<file path="src/rtl/dmem_arbiter.sv">
// ============================================================================
// Module   : dmem_arbiter
// Purpose  : Shares a single-port data memory between two requesters.
//            Port 0 is the CPU load/store path, port 1 the loader/debug path.
//            One transaction at a time: a one-cycle memory command, an
//            optional MEM_LAT-cycle wait for read data, then a one-cycle ack
//            to the winning requester with the captured read data.
// Ports    : clk, rst                      - clock, synchronous active-high reset
//            req0/we0/addr0/wdata0         - port 0 request (held until ack0)
//            ack0/rdata0                   - port 0 completion pulse / read data
//            req1/we1/addr1/wdata1         - port 1 request (held until ack1)
//            ack1/rdata1                   - port 1 completion pulse / read data
//            mem_en/mem_we/mem_addr/mem_wdata - memory command (qualify by mem_en)
//            mem_rdata                     - memory read data, MEM_LAT after mem_en
//            gnt                           - one-hot current owner, 0 when idle
//            busy                          - transaction in progress
// Options  : DMEM_ARB_RR_EN - when defined, simultaneous requests are resolved
//            round-robin; otherwise port 0 has fixed priority.
// Revision : 1.0 - initial release
// ============================================================================
`default_nettype none

module dmem_arbiter #(
   parameter int AW      = 32,
   parameter int DW      = 32,
   parameter int MEM_LAT = 1
) (
   input  logic          clk,
   input  logic          rst,
   input  logic          req0,
   input  logic          we0,
   input  logic [AW-1:0] addr0,
   input  logic [DW-1:0] wdata0,
   output logic          ack0,
   output logic [DW-1:0] rdata0,
   input  logic          req1,
   input  logic          we1,
   input  logic [AW-1:0] addr1,
   input  logic [DW-1:0] wdata1,
   output logic          ack1,
   output logic [DW-1:0] rdata1,
   output logic          mem_en,
   output logic          mem_we,
   output logic [AW-1:0] mem_addr,
   output logic [DW-1:0] mem_wdata,
   input  logic [DW-1:0] mem_rdata,
   output logic [1:0]    gnt,
   output logic          busy
);

   typedef enum logic [1:0] {
      S_IDLE  = 2'd0,
      S_ISSUE = 2'd1,
      S_WAIT  = 2'd2,
      S_ACK   = 2'd3
   } state_t;

   // Counter wide enough to hold MEM_LAT
   localparam int c_cw = (MEM_LAT > 1) ? $clog2(MEM_LAT + 1) : 1;
   localparam logic [c_cw-1:0] c_lat = c_cw'(MEM_LAT);
   localparam logic [c_cw-1:0] c_one = c_cw'(1);

   state_t          r_state;
   state_t          w_next;
   logic            r_owner;       // index of the port being served
   logic            r_last_grant;  // index of the most recent winner
   logic            r_we;
   logic [AW-1:0]   r_addr;
   logic [DW-1:0]   r_wdata;
   logic [c_cw-1:0] r_cnt;
   logic [DW-1:0]   r_rdata0;
   logic [DW-1:0]   r_rdata1;

   logic            w_any_req;
   logic            w_tie_winner;
   logic            w_winner;

   assign w_any_req = req0 | req1;

`ifdef DMEM_ARB_RR_EN
   // On a tie, the port that did not win last time goes next
   assign w_tie_winner = ~r_last_grant;
`else
   // Fixed priority: port 0 always wins a tie; last_grant is tracked but
   // has no influence on the decision in this build
   assign w_tie_winner = r_last_grant & 1'b0;
`endif

   // A lone request wins regardless of history
   assign w_winner = (req0 && req1) ? w_tie_winner : req1;

   // ------------------------------------------------------------------
   // State register
   // ------------------------------------------------------------------
   always_ff @(posedge clk) begin
      if (rst) begin
         r_state <= S_IDLE;
      end else begin
         r_state <= w_next;
      end
   end

   // ------------------------------------------------------------------
   // Next-state logic
   // ------------------------------------------------------------------
   always_comb begin
      w_next = r_state;
      case (r_state)
         S_IDLE:  if (w_any_req) w_next = S_ISSUE;
         S_ISSUE: w_next = r_we ? S_ACK : S_WAIT;
         // cnt==1 marks the cycle in which mem_rdata is valid
         S_WAIT:  if (r_cnt == c_one) w_next = S_ACK;
         S_ACK:   w_next = S_IDLE;
         default: w_next = S_IDLE;
      endcase
   end

   // ------------------------------------------------------------------
   // Request latch, wait counter and read-data capture
   // ------------------------------------------------------------------
   always_ff @(posedge clk) begin
      if (rst) begin
         r_owner      <= 1'b0;
         r_last_grant <= 1'b1;
         r_we         <= 1'b0;
         r_addr       <= '0;
         r_wdata      <= '0;
         r_cnt        <= '0;
         r_rdata0     <= '0;
         r_rdata1     <= '0;
      end else begin
         if (r_state == S_IDLE && w_any_req) begin
            r_owner      <= w_winner;
            r_last_grant <= w_winner;
            r_we         <= w_winner ? we1    : we0;
            r_addr       <= w_winner ? addr1  : addr0;
            r_wdata      <= w_winner ? wdata1 : wdata0;
         end

         if (r_state == S_ISSUE) begin
            r_cnt <= c_lat;
         end else if (r_state == S_WAIT) begin
            r_cnt <= r_cnt - c_one;
            if (r_cnt == c_one) begin
               if (r_owner) begin
                  r_rdata1 <= mem_rdata;
               end else begin
                  r_rdata0 <= mem_rdata;
               end
            end
         end
      end
   end

   // ------------------------------------------------------------------
   // Outputs (decoded from state; memory fields hold their last value)
   // ------------------------------------------------------------------
   assign mem_en    = (r_state == S_ISSUE);
   assign mem_we    = r_we;
   assign mem_addr  = r_addr;
   assign mem_wdata = r_wdata;

   assign busy   = (r_state != S_IDLE);
   assign gnt    = busy ? (r_owner ? 2'b10 : 2'b01) : 2'b00;
   assign ack0   = (r_state == S_ACK) && !r_owner;
   assign ack1   = (r_state == S_ACK) &&  r_owner;
   assign rdata0 = r_rdata0;
   assign rdata1 = r_rdata1;

endmodule

`default_nettype wire

</file>
<file path="config.mk">
export PLATFORM = asap7
export DESIGN_NAME = dmem_arbiter
export DESIGN_NICKNAME = d
export VERILOG_FILES = /design/src/rtl/dmem_arbiter.sv
export SDC_FILE = /design/constraint.sdc
export NUM_CORES = 1
export LEC_CHECK = 0
export BUFFER_PORTS_ARGS = -buffer_cell BUFx2_ASAP7_75t_R
export CORE_UTILIZATION = 35
export CORNER = TC
export DETAILED_ROUTE_END_ITERATION = 8
export PLACE_DENSITY = 0.59
export SYNTH_ARGS = -nofsm -noshare
export SYNTH_HDL_FRONTEND = slang
export SYNTH_SLANG_ARGS = --single-unit
</file>
<file path="constraint.sdc">
# times in ps, capacitances in fF
create_clock -name clk -period 680 [get_ports clk]
set_clock_uncertainty 5 [all_clocks]
set_input_delay 170 -clock clk [delete_from_list [all_inputs] [get_ports clk]]
set_output_delay 170 -clock clk [all_outputs]
set_load 2 [all_outputs]
</file>
==> summary.txt, run 1 <==
1st-pass router iterations: 4
Input/output buffers: 300
Post-synthesis register bit count: 133
Outcome: finished clean
Final nets: 1172
Post-synthesis sequential area ratio: 37.8%
Min cycle time layout: 496 ps
Final Hold Fails: 0
Arr. time, crit path: 321 ps
Fmax: 2010 MHz
FILL cells: 1485
CP top delay family: flip-flops
Postcts setup bufs: 0
Post-cts resize count: 0
Distinct cells, synth: 20
Clk pwr share: 24.0%
Worst-Margin Slew: 268 ps
CTS tree: done
Hold Path Depth: 2
Synthesis-to-layout area growth: 23.9%
Crit Path Max Fanout: 37
CP cell instances: BUFx3, AND2x2, BUFx2
Min-delay src: rdata0[21]
Critical Path Start Type: register
Most common cell after layout, fill and taps aside: BUFx2
Vias: 8353
PD cells: 7690 nW/um^2
Period utilisation layout: 73.0%
Global-route layer with the greatest usage: M2
Gr usage total: 9.21%
Die Width: 19.1 um
Count of final setup violators: 0
Rel. slew slack: 16.1%
Synthesized Nets: 935
DRT iter0 DRCs: 177
Num CTS Buffers: 17
Routed wl M3: 1.19 mm
Internal Power: 0.000626 W
Min Hold Slack: 70.3 ps
Comb power frac: 38.6%
Grt M4 use: 6.10%
Hold crit path type: register to register
Final Util: 43.8%
H-tree depth: 4
Seq pwr share: 37.4%
Largest net degree at the start of global routing: 69
Clock transition at the registers of the reported paths: 16 ps
M2 WL: 1.11 mm
# rows: 63
Setup tns final: 0 ps
Routed wl M4: 419 um
Final Max Tran Viols: 0
GR Overflow Total: 0
RR Endpoint: mem_wdata[18]
GR Util M2: 20.2%
Fin area: 127 um^2
Detailed Place HPWL: 1.91 mm
Switch share: 36.0%
Reg2reg start: r_state[1]
CP max stage cell: DFFHQNx2
Die area: 366 um^2
Hold-critical path endpoint: rdata0[21]
Global-route wire length before repair: 4.27 mm
Placer congestion estimate: 0.546
Max-Cap Viols: 0
Core box area: 290 um^2
Sw Pwr: 0.000352 W
Maximum clock insertion buffer count: 2
Initial Util: 35.4%
Num Clock Sinks: 133
Worst IR drop on VDD: 0.00253 V
Share of cells above drive strength 1: 60.5%
Most frequent cells in the layout: BUFx2 (300), INVx1 (133), OA21x2 (131), DFFHQNx1 (131)
Drt wl/cell: 2.49 um
Gate count of the mapped netlist: 769
CP Class: register to output pin
Root Driver: BUFx4
Minimum setup slack among reg-to-reg paths: 265 ps
# diodes: 0
Chip Height: 19.1 um
WL final: 2.85 mm
Vias per inst: 7.30
Syn_area_per_cell: 0.134 um^2
IO Pins: 301
Post-CTS Hold Buffers: 0
FF-to-FF path depth: 4
Synthesis Warnings: 1
M3 usage: 16.2%
Worst Path Buf+Inv: 2
Worst endpoint required time: 505 ps
DR DRC count: 0
CP endpoint kind: output pin
Vias in the first global route: 7885
Leak Pwr: 112 nW
Post-DP Area: 122 um^2
DRT antenna net count: 0
RSZ-0062 raised after global routing: false
Clk Latency, worst-skew pair: 84 ps
Cell area after synthesis: 103 um^2
Slowest stage delay, CP: 114 ps
state kept, by name, indices dropped and copies added, names as in the netlist:
name and flops:
mem_addr 32, mem_wdata 32, mem_we 1, r_cnt 1
r_owner 1, r_state 2, rdata0 32, rdata1 32
cells in the mapped netlist (all sizes together):
| cell | instances | area [um^2] |
|---|---|---|
| BUF | 91 | 7.71 |
| OA211 | 67 | 7.81 |
| AOI211 | 1 | 0.175 |
| AND2 | 4 | 0.350 |
| NAND2 | 1 | 0.146 |
| AND4 | 2 | 0.204 |
| OA21 | 131 | 13.4 |
| XNOR2 | 1 | 0.160 |
| OA31 | 65 | 14.2 |
| AND3 | 67 | 5.86 |
| NOR2 | 1 | 0.0875 |
| OR3 | 2 | 0.175 |
| OR5 | 64 | 7.46 |
| INV | 137 | 6.01 |
| AO21 | 1 | 0.0875 |
| OAI21 | 1 | 0.117 |
| DFFHQN | 133 | 38.8 |
tightest hold or removal path, stage by stage, from the launching register on:
cell	delay, ps
DFFHQNx1	48
INVx1	10
OA211x2	30
final cells by class:
class                      instances  area, um^2  area share, %
tap                              126        3.67           2.89
clock buffer                      19        3.60           2.83
inverter                         137        6.07           4.77
timing repair buffer             309        22.8           17.9
sequential                       133        38.8           30.5
multi-input combinational        408        50.2           39.5
clock inverter                    13        2.07           1.63
through the flow:
step	setup WS [ps]	std cells	total power [W]
floorplan	319	769	0.000684
global placement	195	1113	0.000754
detailed placement	193	1113	0.000754
CTS	181	1145	0.000985
global route	172	1145	0.00101
finish	184	1145	0.000979
power by group through the flow:
stage	registers (W)	clock network (W)	logic, W
global placement	0.000374	0	0.000380
detailed placement	0.000374	0	0.000380
CTS	0.000366	0.000238	0.000381
global route	0.000369	0.000245	0.000396
floorplan	0.000349	0	0.000334
finish	0.000366	0.000234	0.000378
worst max-delay path by stage:
stage / slack [ps] / depth (start not counted) / endpoint / from
2_1_floorplan: 319 / 4 / ack1 / r_state[1]
3_3_place_gp: 195 / 4 / mem_wdata[18] / req0
3_5_place_dp: 193 / 4 / mem_wdata[18] / req0
4_1_cts: 181 / 3 / mem_en / r_state[1]
5_1_grt: 172 / 3 / mem_en / r_state[1]
6_report: 184 / 3 / mem_en / r_state[1]
kinds of logic (layout without fill, tap and decap cells):
family | Yosys count | count (layout) | synth area share, %
AO/OA/AOI/OAI | 266 | 266 | 34.8
buffers and inverters | 228 | 478 | 13.4
AND/OR/NAND/NOR | 141 | 141 | 13.9
flip-flops | 133 | 133 | 37.8
XOR/XNOR | 1 | 1 | 0.156
metal layers:
layer	up-vias	part of all wire (%)
M3	590	42
M2	4386	39
M7	-	0
M5	2	4.7
M6	0	0
M4	147	15
M1	3228	-
Power figures use the tool's default switching activity.
==> run 2: changes to the inputs <==
ABC_AREA = 1   (was not set)
PLACE_DENSITY = 0.58   (was 0.59)
clock period = 520 ps   (was 680 ps; I/O delays follow)
==> run 2 against run 1 <==
Effect of this change: utilization shrank 0.25 points; global-route usage shrank 0.84 points; sequential share of layout area shrank 2.7 points; final cell count grew 13%; design area grew 9.8%; setup slack lost 100 ps.
==> summary.txt, run 2 <==
Worst-Margin Slew: 193 ps
# diodes: 0
Fmax: 2290 MHz
Hold-critical path endpoint: rdata1[28]
Num CTS Buffers: 17
Synthesis-to-layout area growth: 22.4%
CP max stage cell: DFFHQNx3
Worst endpoint required time: 385 ps
Vias per inst: 6.43
Placer congestion estimate: 0.556
Final Max Tran Viols: 0
PD cells: 7900 nW/um^2
Num Clock Sinks: 133
Postcts setup bufs: 0
Hold Path Depth: 3
M2 WL: 1.07 mm
Post-CTS Hold Buffers: 0
Maximum clock insertion buffer count: 2
Die Width: 20.1 um
Hold crit path type: register to register
Worst setup path startpoint: r_owner
Input/output buffers: 300
Clock transition at the registers of the reported paths: 16 ps
Cell area after synthesis: 114 um^2
Syn_area_per_cell: 0.128 um^2
Min-delay src: rdata1[28]
Largest net degree at the start of global routing: 67
RR Endpoint: rdata1[21]
Clk Latency, worst-skew pair: 84 ps
Arr. time, crit path: 302 ps
Main synth FF type: DFFHQNx1
Gate count of the mapped netlist: 890
Reg2reg start: r_state[0]
Count of final setup violators: 0
RSZ-0062 raised after global routing: false
Min cycle time layout: 437 ps
Leading area contributor after synthesis: DFFHQNx1
Max-Cap Viols: 0
Post-cts resize count: 0
Crit Path Max Fanout: 33
Leading post-synthesis cells by cell area: DFFHQNx1 (34%), AOI21x1 (13%), OAI21x1 (13%)
Global-route wire length before repair: 4.27 mm
CP endpoint kind: output pin
Die area: 402 um^2
CP cell instances: BUFx3, AND2x2, BUFx2
IO Pins: 301
Share of the synthesized area in the top cell type: 34.0%
Ys async rst share: 0%
H-tree depth: 4
GR Overflow Total: 0
# rows: 66
Critical Path Start Type: register
Most frequent cells in the layout: BUFx2 (300), DFFHQNx1 (132), INVx1 (131)
Leak Pwr: 119 nW
Root Driver: BUFx4
Core box area: 320 um^2
DRT antenna net count: 0
Worst IR drop on VDD: 0.00217 V
Vias in the first global route: 7945
Distinct cells, synth: 23
Detailed Place HPWL: 2.05 mm
Worst Path Buf+Inv: 2
Synthesis Warnings: 1
Slowest stage delay, CP: 75 ps
1st-pass router iterations: 4
Fin worst setup slack: 83.5 ps
Outcome: finished clean
Post-synthesis register bit count: 133
DR DRC count: 0
Synthesized Nets: 1056
Routed wl M4: 352 um
Initial Util: 35.6%
Final nets: 1317
Post-synthesis sequential area ratio: 34.0%
Setup tns final: 0 ps
Rel. slew slack: 39.7%
CP Class: register to output pin
Most frequent cell after synthesis: INVx1
Period utilisation layout: 83.9%
Chip Height: 20.1 um
Vias: 8328
Minimum setup slack among reg-to-reg paths: 198 ps
WL final: 2.76 mm
CP top delay family: buffers and inverters
Gr usage total: 8.37%
Most common cell after layout, fill and taps aside: BUFx2
FF-to-FF path depth: 5
Final Hold Fails: 0
DRT iter0 DRCs: 122
Routed wl M3: 1.17 mm
Synth top cells by count: INVx1 (134), DFFHQNx1 (133), AOI21x1 (130), OAI21x1 (130)
Drt wl/cell: 2.13 um
Worst slack, placed: 156 ps
Share of cells above drive strength 1: 38.1%
CTS tree: done
[run 2: cell count changes after synthesis, moves of 64 or more]
cell     previous run  this run
AOI21x1             0       130
OAI21x1             1       130
NAND2x1             0        67
OA211x2            67         0
AND3x1             67         2
NAND3x1             0        65
OA31x2             65         0
OA21x2            131        67
OR5x1              64         0
[run 2: how the worst max path moves through the flow]
| stage | endpoint | slack [ps] | cells past startpoint |
|---|---|---|---|
| floorplan | ack1 | 189 | 5 |
| global placement | mem_wdata[6] | 157 | 6 |
| detailed placement | mem_wdata[12] | 156 | 6 |
| CTS | gnt[0] | 79 | 3 |
| global route | gnt[0] | 70 | 3 |
| finish | gnt[0] | 83 | 3 |
[run 2: power by group]
group / leakage [nW] / switching (W) / total [W] / internal (W)
logic: 82.3 / 0.000262 / 0.000402 / 0.000140
clock network: 6.98 / 0.000133 / 0.000301 / 0.000168
registers: 29.8 / 0.0000164 / 0.000400 / 0.000383
total: 119 / 0.000412 / 0.00110 / 0.000692
[run 2: worst reg2reg max path: stages, from the launching register on]
cell and delay (ps):
DFFHQNx1 85, INVx2 31, NOR3x2 72, BUFx3 72
NAND3x1 20, AOI21x1 16
[run 2: layout make-up]
| type | instances | area (um^2) |
|---|---|---|
| timing repair buffer | 321 | 24.2 |
| inverter | 137 | 6.15 |
| fill | 1664 | 181 |
| clock buffer | 22 | 4.08 |
| multi-input combinational | 541 | 61.7 |
| clock inverter | 9 | 0.831 |
| sequential | 133 | 38.8 |
| tap | 132 | 3.85 |
[run 2: per-stage QoR]
stage | util (%) | instances | hold slack (ps) | power, W | area [um^2]
after floorplan | - | 890 | 61.7 | 0.000738 | 114
after global placement | 42.1 | 1264 | 57.8 | 0.000817 | 135
after detailed placement | 42.1 | 1264 | 58.1 | 0.000817 | 135
after CTS | 43.6 | 1295 | 58.1 | 0.00111 | 140
after global routing | 43.6 | 1295 | 56.8 | 0.00114 | 140
final | 43.6 | 1295 | 57.8 | 0.00110 | 140
[run 2: per-layer routing]
metal | up-vias | track usage [%] | share of wire (%)
M3 | 498 | 14.4 | 42
M1 | 3382 | - | -
M7 | - | 0 | 0
M4 | 156 | 5.43 | 13
M2 | 4292 | 18.2 | 39
M6 | 0 | 0 | 0
M5 | 0 | 3.49 | 6.1
[run 2: cells by family (layout without fill, tap and decap cells)]
kind of cell,after synthesis,in the layout,synth area share (%)
and+or+nand+nor,212,212,21.2
buffers and inverters,216,489,11.9
DFF,133,133,34.0
xor gates and xnor gates,1,1,0.141
AOI/OAI and AO/OA,328,328,32.7
==> run 3: changes to the inputs <==
ABC_AREA = 0   (was 1)
PLACE_DENSITY = 0.61   (was 0.58)
clock period = 350 ps   (was 520 ps; I/O delays follow)
==> run 3 against run 2 <==
Effect of this change: design area down 6.7%; routed wire length up 3.9%; clock-buffer cell count up 3; global-route usage up 0.97 points; clock power up 87%; largest power group unchanged; setup slack worse by 72 ps; non-clock buffer count up 5; power up 84%; worst hold slack worse by 41 ps.
==> summary.txt, run 3 (synthesis gave the netlist of run 1 again) <==
Initial Util: 35.4%
Rel. slew slack: 41.3%
Comb power frac: 39.1%
Setup tns final: 0 ps
Share of cells above drive strength 1: 61.5%
Vias per inst: 7.25
Gr usage total: 9.34%
Worst-Margin Slew: 188 ps
Root Driver: BUFx4
Internal Power: 0.00135 W
Final Max Tran Viols: 0
Count of final setup violators: 0
RSZ-0062 raised after global routing: false
H-tree depth: 4
Die Width: 19.1 um
GR Overflow Total: 0
Synthesis-to-layout area growth: 26.8%
DRT iter0 DRCs: 173
CTS tree: done
PD cells: 15600 nW/um^2
Num Clock Sinks: 133
Core box area: 290 um^2
Arr. time, crit path: 246 ps
Placer congestion estimate: 0.539
Clk Latency, worst-skew pair: 82 ps
Worst IR drop on VDD: 0.00504 V
Detailed Place HPWL: 2.01 mm
Most frequent cells in the layout: BUFx2 (301), INVx1 (132), OA21x2 (131)
Final Hold Fails: 0
Num CTS Buffers: 17
Global-route wire length before repair: 4.29 mm
DRT antenna net count: 0
1st-pass router iterations: 4
CP Class: register to output pin
DR DRC count: 0
Leak Pwr: 118 nW
Hold crit path type: input pin to register
WL final: 2.87 mm
Die area: 366 um^2
Outcome: finished clean
Worst endpoint required time: 258 ps
Max-Cap Viols: 0
CP endpoint kind: output pin
Critical Path Start Type: register
Min cycle time layout: 339 ps
# rows: 63
Clk pwr share: 27.7%
Input/output buffers: 300
Worst slack, placed: 64.5 ps
Post-CTS Hold Buffers: 0
Vias in the first global route: 7936
Fmax: 2950 MHz
Fin worst setup slack: 11.4 ps
Crit Path Max Fanout: 14
Largest net degree at the start of global routing: 67
Period utilisation layout: 96.7%
Maximum clock insertion buffer count: 2
Most common cell after layout, fill and taps aside: BUFx2
IO Pins: 301
Seq pwr share: 33.1%
Sw Pwr: 0.000678 W
Drt wl/cell: 2.47 um
Vias: 8426
# diodes: 0
Clock transition at the registers of the reported paths: 16 ps
Switch share: 33.5%
Final nets: 1189
Chip Height: 19.1 um
-- run 3: cell count changes in the layout (fill, tap and decap cells not counted), moves of 65 or more --
cell,previous run,this run
AND3x1,2,67
AOI21x1,130,0
NAND3x1,65,0
NAND2x1,67,0
OA211x2,0,67
OAI21x1,130,1
OA31x2,0,65
-- run 3: power by group through the flow --
stage,Combinational [W],Sequential [W],Clock (W)
6_report,0.000793,0.000672,0.000562
5_1_grt,0.000832,0.000676,0.000582
4_1_cts,0.000792,0.000673,0.000567
3_5_place_dp,0.000782,0.000691,0
3_3_place_gp,0.000780,0.000690,0
2_1_floorplan,0.000649,0.000679,0
-- run 3: path summary, 6_finish.rpt --
check | start | to | slack [ps] | cells after the start
worst max-delay path | r_state[0] | ack0 | 11 | 3
worst min-delay path | rst | r_state[1] | 16 | 2
worst max register to register | r_state[0] | mem_wdata[18] | 45 | 4
worst min register to register | rdata1[20] | rdata1[20] | 70 | 2
-- run 3: metrics by stage --
stage	instances	utilization (%)	hold WS (ps)	instance area [um^2]	total power, W
2_1_floorplan	769	-	77.4	103	0.00133
3_3_place_gp	1125	42.4	70.5	123	0.00147
3_5_place_dp	1125	42.4	70.5	123	0.00147
4_1_cts	1159	44.8	13.6	130	0.00203
5_1_grt	1162	44.9	12.8	130	0.00209
6_report	1162	44.9	16.5	130	0.00203
-- run 3: layer usage --
layer | share of wire (%) | routed length, um | global-route usage, % | vias up
M4 | 15 | 426 | 5.80 | 147
M5 | 4.9 | 140 | 3.24 | 0
M1 | - | - | - | 3262
M7 | 0 | 0 | 0 | -
M6 | 0 | 0 | 0 | 0
M2 | 37 | 1060 | 20.2 | 4390
M3 | 43 | 1240 | 17.0 | 627
-- run 3: repair_timing --
action | 4_1_cts | 5_1_grt
setup buffers | 2 | 3
resized for setup | 3 | 1
setup endpoints to repair | 4 | 4
pin swaps | 0 | 0
cloned | 0 | 0
-- run 3: layout make-up --
| class | count | area, um^2 |
|---|---|---|
| inverter | 137 | 6.09 |
| clock buffer | 25 | 5.63 |
| clock inverter | 7 | 0.977 |
| multi-input combinational | 408 | 50.2 |
| timing repair buffer | 326 | 24.8 |
| sequential | 133 | 38.8 |
| tap | 126 | 3.67 |
| fill | 1449 | 160 |
-- run 3: critical path, stage by stage (launching register included) --
cell      delay (ps)
DFFHQNx2          81
INVx3             30
AND3x1            29
BUFx2             24
